`src/rtl/bcd_addsub_serial.sv`:
```
// bcd_addsub_serial: digit-serial BCD adder/subtractor with valid/ready operand and result handshakes
module bcd_addsub_serial #(
  parameter int DIGITS = 4
) (
  input  logic                clk,
  input  logic                rst,
  input  logic                in_valid,
  output logic                in_ready,
  input  logic [4*DIGITS-1:0] a,
  input  logic [4*DIGITS-1:0] b,
  input  logic                cin,
  input  logic                sub,
  output logic                out_valid,
  input  logic                out_ready,
  output logic [4*DIGITS-1:0] sum,
  output logic                cout,
  output logic                err
);
  localparam int W = 4 * DIGITS;
  localparam int KW = $clog2(DIGITS + 1);
  typedef enum logic [1:0] {IDLE, RUN, DONE} state_t;
  state_t state_q, state_d;
  logic [KW-1:0] k_q, k_d;
  logic [W-1:0] a_q, a_d, b_q, b_d, res_q, res_d, sum_q, sum_d, oa, ob;
  logic c_q, c_d, sub_q, sub_d, err_q, err_d, cout_q, cout_d, eo_q, eo_d, bad, last;
  logic [3:0] bk, rk;
  logic [4:0] d;
  assign in_ready = state_q == IDLE && !rst;
  assign out_valid = state_q == DONE;
  assign sum = sum_q;
  assign cout = cout_q;
  assign err = eo_q;
  always_comb begin
    oa = a;
    ob = b;
    bad = 1'b0;
    for (int i = 0; i < DIGITS; i++) begin
      bad = bad | (oa[3:0] > 4'd9) | (ob[3:0] > 4'd9);
      oa = oa >> 4;
      ob = ob >> 4;
    end
  end
  always_comb begin
    bk = sub_q ? 4'd9 - b_q[3:0] : b_q[3:0];
    d = {1'b0, a_q[3:0]} + {1'b0, bk} + {4'd0, c_q};
    rk = d > 5'd9 ? d[3:0] + 4'd6 : d[3:0];
    last = k_q == KW'(DIGITS - 1);
    state_d = state_q;
    k_d = k_q;
    a_d = a_q;
    b_d = b_q;
    res_d = res_q;
    sum_d = sum_q;
    c_d = c_q;
    sub_d = sub_q;
    err_d = err_q;
    cout_d = cout_q;
    eo_d = eo_q;
    if (state_q == IDLE && in_valid) begin
      a_d = a;
      b_d = b;
      c_d = cin;
      sub_d = sub;
      err_d = bad;
      k_d = '0;
      res_d = '0;
      state_d = RUN;
    end else if (state_q == RUN) begin
      a_d = a_q >> 4;
      b_d = b_q >> 4;
      c_d = d > 5'd9;
      res_d = (res_q >> 4) | (W'(rk) << (W - 4));
      k_d = k_q + 1'b1;
      state_d = last ? DONE : RUN;
      sum_d = last ? res_d : sum_q;
      cout_d = last ? c_d : cout_q;
      eo_d = last ? err_q : eo_q;
    end else if (state_q == DONE && out_ready) begin
      state_d = IDLE;
    end
  end
  always_ff @(posedge clk) begin
    if (rst) begin
      state_q <= IDLE;
      k_q <= '0;
      a_q <= '0;
      b_q <= '0;
      res_q <= '0;
      sum_q <= '0;
      c_q <= 1'b0;
      sub_q <= 1'b0;
      err_q <= 1'b0;
      cout_q <= 1'b0;
      eo_q <= 1'b0;
    end else begin
      state_q <= state_d;
      k_q <= k_d;
      a_q <= a_d;
      b_q <= b_d;
      res_q <= res_d;
      sum_q <= sum_d;
      c_q <= c_d;
      sub_q <= sub_d;
      err_q <= err_d;
      cout_q <= cout_d;
      eo_q <= eo_d;
    end
  end
endmodule
```
`config.mk`:
```
export PLATFORM = asap7
export DESIGN_NAME = bcd_addsub_serial
export DESIGN_NICKNAME = d
export VERILOG_FILES = /design/src/rtl/bcd_addsub_serial.sv
export SDC_FILE = /design/constraint.sdc
export NUM_CORES = 1
export LEC_CHECK = 0
export CAP_MARGIN = 5
export CORE_MARGIN = 1
export CORE_UTILIZATION = 37
export CORNER = BC
export DETAILED_ROUTE_END_ITERATION = 7
export DONT_BUFFER_PORTS = 1
export SLEW_MARGIN = 20
export SYNTH_ARGS = -nofsm -noshare
export SYNTH_HDL_FRONTEND = slang
export SYNTH_SLANG_ARGS = --single-unit
```
`constraint.sdc`:
```
# times in ps, capacitances in fF
create_clock -name clk -period 460 [get_ports clk]
set_input_delay 23 -clock clk [delete_from_list [all_inputs] [get_ports clk]]
set_output_delay 23 -clock clk [all_outputs]
set_load 2 [all_outputs]
```
Word level (Yosys, flattened, before mapping)
Cells that the tools add are included.
- add/sub/neg operators: 5
- order comparisons: 9
- eq/ne operators: 3
- muxes and demuxes: 12
- bitwise operators: 9
- reductions and logical operators: 10
- operators with widths (cell ; count):
    $mux 16 ; 4
    $gt 4x4->1 const B ; 8
    $or 12x16->16 ; 1
    $mux 4 ; 2
    $or 1x1->1 ; 7
    $mux 2 ; 3
    $add 4x4->5 ; 1
    $add 5x1->5 ; 1
    $gt 5x4->1 const B ; 1
    $add 4x3->4 const B ; 1
    $reduce_bool 2->1 ; 2
    $sub 4x4->4 const A ; 1
    $add 3x1->3 const B ; 1
    $eq 3x2->1 const B ; 1
    $logic_and 1x1->1 ; 3
    $mux 1 ; 3
    $reduce_and 3->1 ; 1
    $reduce_bool 3->1 ; 1
    $eq 2x1->1 const B ; 1
    $eq 2x2->1 const B ; 1
    $logic_not 2->1 ; 1
    $reduce_or 2->1 ; 1
    $logic_not 1->1 ; 1
    $not 1->1 ; 1
- flip-flop bits (word level): 74
- input bits: 38
- logic and storage cells: 60

Depth between registers and ports, before layout
Gate-level depths: netlist of the first run.
- word-level depth: 8
- mapped depth: 12

Least setup slack after synthesis of the first run
Ideal clock, no wire load.
- path type: flip-flop to flip-flop
- from: reg sub_q
- to: reg res_q[13]
- library setup time: 10.1 ps
- arrival time: 341.4 ps
- required time: 449.9 ps
- path slack: 108.6 ps
- stages on the path, launching flop included: 13
- path buffers: 0
- cell sequence: DFFHQNx1 > XOR2x2 > FAx1 > OR2x2 > MAJx2 > AO32x1 > AOI21x1 > FAx1 > INVx1 > AND5x1 > AO21x1 > OR4x1 > OA211x2
- longest elaborated chain between the ends: 6
- ends and longest elaborated chain (item ; line ; source):
    start: declaration ; 25 ; logic c_q, c_d, sub_q, sub_d, err_q, err_d, cout_q, cout_d, eo_q, eo_d, bad, last;
    start signal: assignment ; 103 ; sub_q <= sub_d;
    $mux 4 * ; 44 ; bk = sub_q ? 4'd9 - b_q[3:0] : b_q[3:0];
    $add 4x4->5 * ; 45 ; d = {1'b0, a_q[3:0]} + {1'b0, bk} + {4'd0, c_q};
    $add 5x1->5 * ; 45 ;
    $add 4x3->4 / $gt 5x4->1 (equally long branches) ; 46 ; rk = d > 5'd9 ? d[3:0] + 4'd6 : d[3:0];
    $mux 4 * ; 46 ;
    $or 12x16->16 * ; 72 ; res_d = (res_q >> 4) | (W'(rk) << (W - 4));
    end signal: assignment ; 100 ; res_q <= res_d;
    end: declaration ; 24 ; logic [W-1:0] a_q, a_d, b_q, b_d, res_q, res_d, sum_q, sum_d, oa, ob;
Every way passes the cells marked *; elsewhere a longest branch is shown, timed or not.
A chain may end at the register's enable or synchronous reset.

Worst setup path in the final report of the first run
Ends and elaborated chain as after synthesis.

==> results of run 1 <==
flip-flops by register name, indices dropped and copies added, names as in the netlist, 2 cells and up:
name     cells
a_q         16
b_q         16
sum         16
res_q       12
k_q          3
state_q      2
critical path: stages, from the launching register on:
cell      delay (ps)
DFFHQNx1          50
XOR2x2            31
FAx1              21
OR2x2             24
MAJx2             19
AO32x1            23
AOI21x1           12
FAx1              65
INVx1             24
AND5x1            22
AO21x1            19
OR4x1             26
OA211x2           27
logic make-up after synthesis:
| group | after synthesis | share of synthesized area, % |
|---|---|---|
| compound gates | 142 | 33.4 |
| buf+inv | 102 | 10.7 |
| flops | 70 | 40.6 |
| simple gates | 67 | 12.2 |
| xor+xnor | 5 | 1.60 |
| fa+ha+maj | 4 | 1.48 |
power breakdown:
part / total (W) / internal (W) / switching (W)
logic: 0.000115 / 0.0000560 / 0.0000585
clock network: 0.000200 / 0.000111 / 0.0000887
registers: 0.000252 / 0.000244 / 0.00000847
total: 0.000567 / 0.000411 / 0.000156
layer usage:
metal  wire length, um  track usage (%)  share of wire (%)  up-vias
M2                 435             16.6                 39     2029
M6                   0                0                  0        0
M4                 112             3.46                 10       35
M7                   0                0                  0        -
M1                   -                -                  -     1480
M5                  39             2.17                3.5        0
M3                 521             13.9                 47      230
area by class of cell:
| type | count | area, sq um | area share (%) |
|---|---|---|---|
| Multi-Input combinational cell | 218 | 24.5 | 42.0 |
| Sequential cell | 70 | 20.4 | 35.0 |
| Clock buffer | 13 | 1.90 | 3.25 |
| Clock inverter | 3 | 0.248 | 0.425 |
| Timing Repair Buffer | 76 | 5.55 | 9.53 |
| Inverter | 74 | 3.25 | 5.58 |
| Tap cell | 84 | 2.45 | 4.20 |
final timing paths:
| check | start | end | slack [ps] |
|---|---|---|---|
| max | sub_q$_SDFFE_PP0P_ | res_q[13]$_SDFFE_PP0P_ | 94 |
| min | a[7] | a_q[7]$_SDFFE_PP0P_ | 2 |
| max reg2reg | sub_q$_SDFFE_PP0P_ | res_q[13]$_SDFFE_PP0P_ | 94 |
| min reg2reg | k_q[1]$_SDFFE_PP0P_ | k_q[1]$_SDFFE_PP0P_ | 47 |
through the flow:
stage                     setup WS [ps]  hold WS (ps)  total power [W]  area, sq um  instances
after detailed placement           90.6          22.8         0.000355         50.7        447
after global routing               83.0         0.108         0.000581         58.3        538
after CTS                          96.2         0.136         0.000565         57.3        525
after global placement             98.2          22.1         0.000354         50.7        447
after floorplan                     109          28.6         0.000351         50.2        390
final                              93.8          1.86         0.000567         58.3        538
cells in the final DEF (no fill, tap or decap), drive strengths merged, types with 2 or more instances in the layout:
cell / synthesis / routed
AND2: 13 / 13
AND3: 9 / 9
AND5: 2 / 2
AO21: 34 / 34
AO221: 15 / 15
AO32: 9 / 9
AOI21: 13 / 13
BUF: 28 / 89
DFFHQN: 70 / 70
FA: 3 / 3
INV: 74 / 77
NAND2: 9 / 9
NOR2: 19 / 19
OA21: 15 / 15
OA211: 30 / 30
OA222: 11 / 11
OAI21: 4 / 4
OAI22: 10 / 10
OR2: 4 / 4
OR3: 4 / 4
OR4: 5 / 5
XNOR2: 3 / 3
XOR2: 2 / 2
==> flow_summary.yaml, run 1 <==
clocking:
  clk_latency_ps: 48
  clk_pin_slew_ps: 17
  cts_tree: "done"
  cts_hold_buffers: 62
  cts_sinks: 70
  cts.htree.levels: 3
  numCtsBuffers: 9
  postCtsSetupRepairBufs: 0
  ctsLongestPathBuffers: 2
  root_buffer: "BUFx4"
  post_cts_resize_count: 0
yosys:
  syn_area_sq_um: 50.2
  synthArstFlopShare_pct: 0
  synth_common_cells: "INVx1, DFFHQNx1, AO21x1"
  synth_area_leaders: "DFFHQNx1, OA211x2, INVx1"
  ys_seq_elements: 70
  synth_top_area_share_pct: 40.6
  synthDistinctLibCells: 32
  synthFlopType: "DFFHQNx1"
  synth_most_common_cell: "INVx1"
  seq_area_frac_synth_pct: 40.6
  avgSynthCellArea_sq_um: 0.129
  syn_nets: 431
  yosys_warnings: 1
  synth_cells: 390
  synth_top_cell_by_area: "DFFHQNx1"
timing:
  period_minus_slack_ps: 366
  setup_viol: 0
  fin_crit_sh_pct: 79.6
  slew_violations: 0
  finalSetupTns_ps: 0
  hold_violations: 0
  maxSlewHeadroom_pct: 58.2
  rsz0062_at_grt: "false"
  skew_ps: 2.98
  max_freq_ghz: 2.73
  worstMarginPinSlew_ps: 134
place:
  dp_hpwl_um: 728
  io_buffer_count: 0
  gp_congestion: 0.547
routing:
  ant_nets: 0
  drtIter0Drc: 98
  first_pass_iters: 4
  avgRoutedWirePerCell_um: 2.06
  routed_wl_um: 1110
  drc: 0
  via_per_inst: 7.01
  dr_total_vias: 3774
min_path:
  hold_class: "in2reg"
  hold_depth: 4
critical_path:
  crit_arrival_ps: 413
  cp.required_ps: 507
  reg2reg_depth: 12
  crit_type: "reg2reg"
  startpoint_type: "flip-flop"
  endpoint_kind: "flip-flop"
  critPathMaxFanout: 7
floorplanning:
  row_count: 42
  ios: 58
  dieArea_sq_um: 186
  die_y_um: 13.7
  die_x_um: 13.7
  start_util_pct: 38.2
  core-area_sq_um: 132
final_layout:
  syn_to_final_growth_pct: 16.0
  layout.nets: 490
  antenna_cells: 0
  nFillCells: 610
  fin_util_pct: 44.3
  layout-drive-gt1-share_pct: 38.5
pwr:
  ir_drop_mv: 3.13
  p_leak_nw: 34.4
  p_per_area_nw_per_um2: 9730
global_route:
  grt_use_total_pct: 7.37
  grt_pass1_vias: 3409
  grt_max_degree: 31
  grt_first_pass_wirelength_um: 1700
  grt.overflow.total: 0
run_status:
  status: "finished clean"
flow_run:
  maxCapViolCount: 0
(Power assumes the default switching activity.)
==> run 2, diff against run 1 <==
- ABC_AREA: default -> 1
- clock period: 460 -> 360 ps (I/O delays scaled with it)
==> flow_summary.yaml, run 2 <==
yosys:
  synth-compound-area-share_pct: 27.9
  synth_top_area_share_pct: 41.8
  synthArstFlopShare_pct: 0
  synth_xor_area_share_pct: 1.34
  synth_common_cells: "INVx1, DFFHQNx1, AO32x1"
  synth_top_cell_by_area: "DFFHQNx1"
  yosys_warnings: 1
  synth_cells: 396
  ys_seq_elements: 70
  synthFlopType: "DFFHQNx1"
  synthDistinctLibCells: 24
  synthSimpleGateAreaFrac_pct: 15.5
  avgSynthCellArea_sq_um: 0.123
  synth_area_leaders: "DFFHQNx1, AO32x1, INVx1"
  seq_area_frac_synth_pct: 41.8
  syn_area_sq_um: 48.9
  synth_most_common_cell: "INVx1"
  synth_fa_ha_area_share_pct: 1.52
  synth_comb_area_leader: "compound AO/OA/AOI/OAI gates"
  syn_nets: 437
timing:
  hold_violations: 0
  setup_viol: 0
  slew_violations: 0
  period_minus_slack_ps: 320
  rsz0062_at_grt: "false"
  max_freq_ghz: 3.13
  maxSlewHeadroom_pct: 60.1
  finalSetupTns_ps: 0
  skew_ps: 3.01
  finalWorstSetupSlack_ps: 40.5
  worstMarginPinSlew_ps: 128
  fin_crit_sh_pct: 88.8
pwr:
  ir_drop_mv: 3.28
  p_leak_nw: 33.3
  p_per_area_nw_per_um2: 12500
place:
  io_buffer_count: 0
  dp_hpwl_um: 675
  gp_congestion: 0.530
  post-place-ws_ps: 39.2
critical_path:
  critPathMaxFanout: 5
  endpoint_kind: "flip-flop"
  startpoint: "sub_q$_SDFFE_PP0P_"
  cp.required_ps: 400
  crit_type: "reg2reg"
  r2r_start: "sub_q$_SDFFE_PP0P_"
  startpoint_type: "flip-flop"
  crit_arrival_ps: 359
routing:
  avgRoutedWirePerCell_um: 1.89
  dr_total_vias: 3546
  routed_wl_um: 1000
  ant_nets: 0
  first_pass_iters: 4
  drtIter0Drc: 137
  via_per_inst: 6.68
  drc: 0
flow_run:
  maxCapViolCount: 0
final_layout:
  layout-drive-gt1-share_pct: 31.1
  antenna_cells: 0
  fin_util_pct: 43.2
  layout_commonest_cell: "INVx1"
  layout.nets: 483
  mostFrequentLayoutCells: "INVx1, DFFHQNx1, BUFx2"
  syn_to_final_growth_pct: 14.9
global_route:
  grt_max_degree: 42
  grt.overflow.total: 0
  grt_pass1_vias: 3350
  grt_first_pass_wirelength_um: 1590
  grt_use_total_pct: 6.86
clocking:
  clk_latency_ps: 46
  root_buffer: "BUFx4"
  cts_sinks: 70
  ctsLongestPathBuffers: 2
  cts.htree.levels: 3
  numCtsBuffers: 9
  clk_pin_slew_ps: 17
  cts_tree: "done"
floorplanning:
  core-area_sq_um: 130
  die_x_um: 13.5
  start_util_pct: 37.6
  die_y_um: 13.5
  dieArea_sq_um: 182
  row_count: 42
  ios: 58
min_path:
  hp-start: "a[9]"
  hold_class: "in2reg"
run_status:
  status: "finished clean"
==> run 2: path summary, 6_finish.rpt <==
kind	endpoint	slack [ps]	depth (start not counted)
max	c_q$_SDFFE_PP0P_	40	10
min	a_q[9]$_SDFFE_PP0P_	2	3
max reg2reg	c_q$_SDFFE_PP0P_	40	10
min reg2reg	b_q[4]$_SDFFE_PP0P_	44	2
==> run 2: power by group <==
group	leakage (nW)	switching (W)	internal (W)
logic	19.8	0.0000616	0.0000525
clock network	2.04	0.000111	0.000163
registers	11.5	0.00000593	0.000307
==> run 2: final cells by class <==
class / instances / area [sq um]
well taps: 84 / 2.45
repair buffers: 62 / 4.59
clock buffers: 14 / 2.17
clock inverters: 2 / 0.175
flip-flops and latches: 70 / 20.4
inverters: 83 / 3.70
fillers: 667 / 73.7
multi-input cells: 216 / 22.6
==> run 2: worst max-delay path: stages (launching register included) <==
cell and delay (ps):
DFFHQNx1 56, XOR2x2 30, FAx1 15, INVx1 15, MAJx2 22, AO21x1 17
FAx1 78, OAI21x1 41, OAI21x1 12, AOI21x1 10, BUFx2 14
==> run 2: what timing repair did <==
item / CTS / global route
gates resized for setup: 0 / 0
setup buffers: 0 / 0
hold endpoints to repair: 44 / 6
hold buffers: 51 / 6
==> run 2: kinds of logic (layout without fill, tap and decap cells) <==
kind of cell	after synthesis	count (layout)
XOR/XNOR	4	4
flip-flops	70	70
AO/OA/AOI/OAI	125	125
adder cells (fa/ha/maj)	4	4
buffers and inverters	110	161
AND/OR/NAND/NOR	83	83
==> run 2: per-layer routing <==
layer  track usage (%)  up-vias  routed length [um]
M1                   -     1413                   -
M2                15.9     1871                 390
M3                12.6      208                 463
M4                2.38       54                  96
M5                2.95        0                  54
M6                   0        0                   0
M7                   0        -                   0
==> run 2: through the flow <==
step                total power [W]  hold WS (ps)  std cells  area [sq um]
floorplan                  0.000417          23.6        396          48.9
global placement           0.000420          14.8        458          49.6
detailed placement         0.000421          15.3        458          49.6
CTS                        0.000701         0.457        525          55.7
global route               0.000718        0.0985        531          56.1
finish                     0.000700          1.81        531          56.1
==> run 3, diff against run 2 <==
- CTS_BUF_LIST: default -> BUFx16f_ASAP7_75t_R
- clock period: 360 -> 310 ps (I/O delays scaled with it)
==> flow_summary.yaml, run 3 (same netlist as run 2, synthesis figures left out) <==
run_status:
  status: "finished clean"
critical_path:
  critPathSlowestCell: "FAx1"
  reg2reg_depth: 12
  crit_chain: "XOR2x2, FAx1, INVx1, MAJx2, AO21x1, FAx1, BUFx3, INVx1, AOI221x1, INVx1, NAND2x1, AOI21x1"
  crit_cells: 12
  endpoint_kind: "flip-flop"
  critPathMaxFanout: 4
  crit_top_cell: "INVx1"
  crit_arrival_ps: 292
  crit_type: "reg2reg"
  startpoint_type: "flip-flop"
  critPathBufInv: 4
  slowest_delay_ps: 48
  critical_path.top_delay_family: "adder cells"
  cp.required_ps: 335
routing:
  first_pass_iters: 4
  drtIter0Drc: 142
  ant_nets: 0
  dr_total_vias: 3444
  via_per_inst: 6.85
  routed_wl_um: 982
  drc: 0
  avgRoutedWirePerCell_um: 1.95
pwr:
  p_per_area_nw_per_um2: 17100
  power.share.switching_pct: 24.4
  p_leak_nw: 33.5
  seqPwrFrac_pct: 38.9
  switchingPower_w: 0.000231
  p_int_w: 0.000715
  ir_drop_mv: 4.87
  pwr-share-clk_pct: 47.8
  p_comb_share_pct: 13.3
final_layout:
  final_cell_count_no_fill: 503
  layout_commonest_cell: "INVx1"
  syn_to_final_growth_pct: 13.2
  antenna_cells: 0
  mostFrequentLayoutCells: "INVx1, DFFHQNx1, AO32x1"
  design_area_sq_um: 55.3
  layout-drive-gt1-share_pct: 26.0
  layout.nets: 455
timing:
  period_minus_slack_ps: 267
  setup_viol: 0
  rsz0062_at_grt: "false"
  skew_ps: 3.72
  hold_slack_ps: 1.32
  maxSlewHeadroom_pct: 53.8
  max_freq_ghz: 3.75
  finalWorstSetupSlack_ps: 43.2
  worstMarginPinSlew_ps: 148
  slew_violations: 0
  fin_crit_sh_pct: 86.1
  finalSetupTns_ps: 0
  hold_violations: 0
clocking:
  cts_sinks: 70
  clk_latency_ps: 38
  post_cts_resize_count: 0
  root_buffer: "BUFx16f"
  cts_tree: "done"
  numCtsBuffers: 9
  clk_pin_slew_ps: 8
  cts.htree.levels: 3
  ctsLongestPathBuffers: 2
place:
  gp_congestion: 0.539
  post-place-ws_ps: 7.70
  dp_cells: 459
  dp_hpwl_um: 675
  io_buffer_count: 0
  dpl_cell_area_sq_um: 49.7
floorplanning:
  die_y_um: 13.5
  row_count: 42
  die_x_um: 13.5
  core-area_sq_um: 130
  ios: 58
  dieArea_sq_um: 182
  start_util_pct: 37.6
global_route:
  grt.overflow.total: 0
  grt_pass1_vias: 3145
  grt_max_degree: 42
  grt_use_total_pct: 6.79
  grt_first_pass_wirelength_um: 1540
flow_run:
  maxCapViolCount: 0
min_path:
  hold_class: "in2reg"
  hold_depth: 3
## run 3: layout make-up
type / count / area, sq um
clock inverter: 6 / 0.335
timing repair buffer: 34 / 2.60
tap: 84 / 2.45
multi-input combinational: 216 / 22.6
inverter: 83 / 3.70
clock buffer: 10 / 3.21
fill: 654 / 74.5
sequential: 70 / 20.4
## run 3: what timing repair did
item	in CTS	in global routing
setup buffers	0	2
hold buffers	26	0
endpoints found under the hold margin	26	0
setup endpoints to repair	0	4
## run 3: layer usage
metal | GRT usage (%) | wire [um] | vias up | part of all wire, %
M1 | - | - | 1356 | -
M2 | 15.4 | 382 | 1836 | 39
M3 | 12.2 | 436 | 192 | 44
M4 | 2.78 | 97 | 60 | 9.9
M5 | 3.19 | 66 | 0 | 6.7
M6 | 0 | 0 | 0 | 0
M7 | 0 | 0 | - | 0
## run 3: worst register-to-register path, stage delays in order, from the launching register on
cell and delay, ps:
DFFHQNx1 39, XOR2x2 24, FAx1 15, INVx1 15
MAJx2 22, AO21x1 18, FAx1 48, BUFx3 20
INVx1 8, AOI221x1 13, INVx1 11, NAND2x1 11
AOI21x1 10
## run 3: power by group through the flow
stage	clock network, W	logic (W)	registers (W)
after global placement	0	0.000113	0.000375
after global routing	0.000468	0.000132	0.000368
after CTS	0.000457	0.000123	0.000368
final	0.000452	0.000126	0.000368
after floorplan	0	0.000110	0.000373
after detailed placement	0	0.000114	0.000375
## run 3: metrics by stage
stage          total power, W  util [%]
6_report             0.000945      42.6
2_1_floorplan        0.000484         -
4_1_cts              0.000948      42.5
3_3_place_gp         0.000489      38.3
3_5_place_dp         0.000490      38.3
5_1_grt              0.000968      42.6
## run 3: final timing paths
path                                     startpoint                       to  slack (ps)
worst max-delay path             sub_q$_SDFFE_PP0P_   res_q[14]$_SDFFE_PP0P_          43
worst min-delay path                      out_ready  state_q[1]$_SDFFE_PP0P_           1
worst max register to register   sub_q$_SDFFE_PP0P_   res_q[14]$_SDFFE_PP0P_          43
worst min register to register  b_q[8]$_SDFFE_PP0P_      b_q[4]$_SDFFE_PP0P_          43
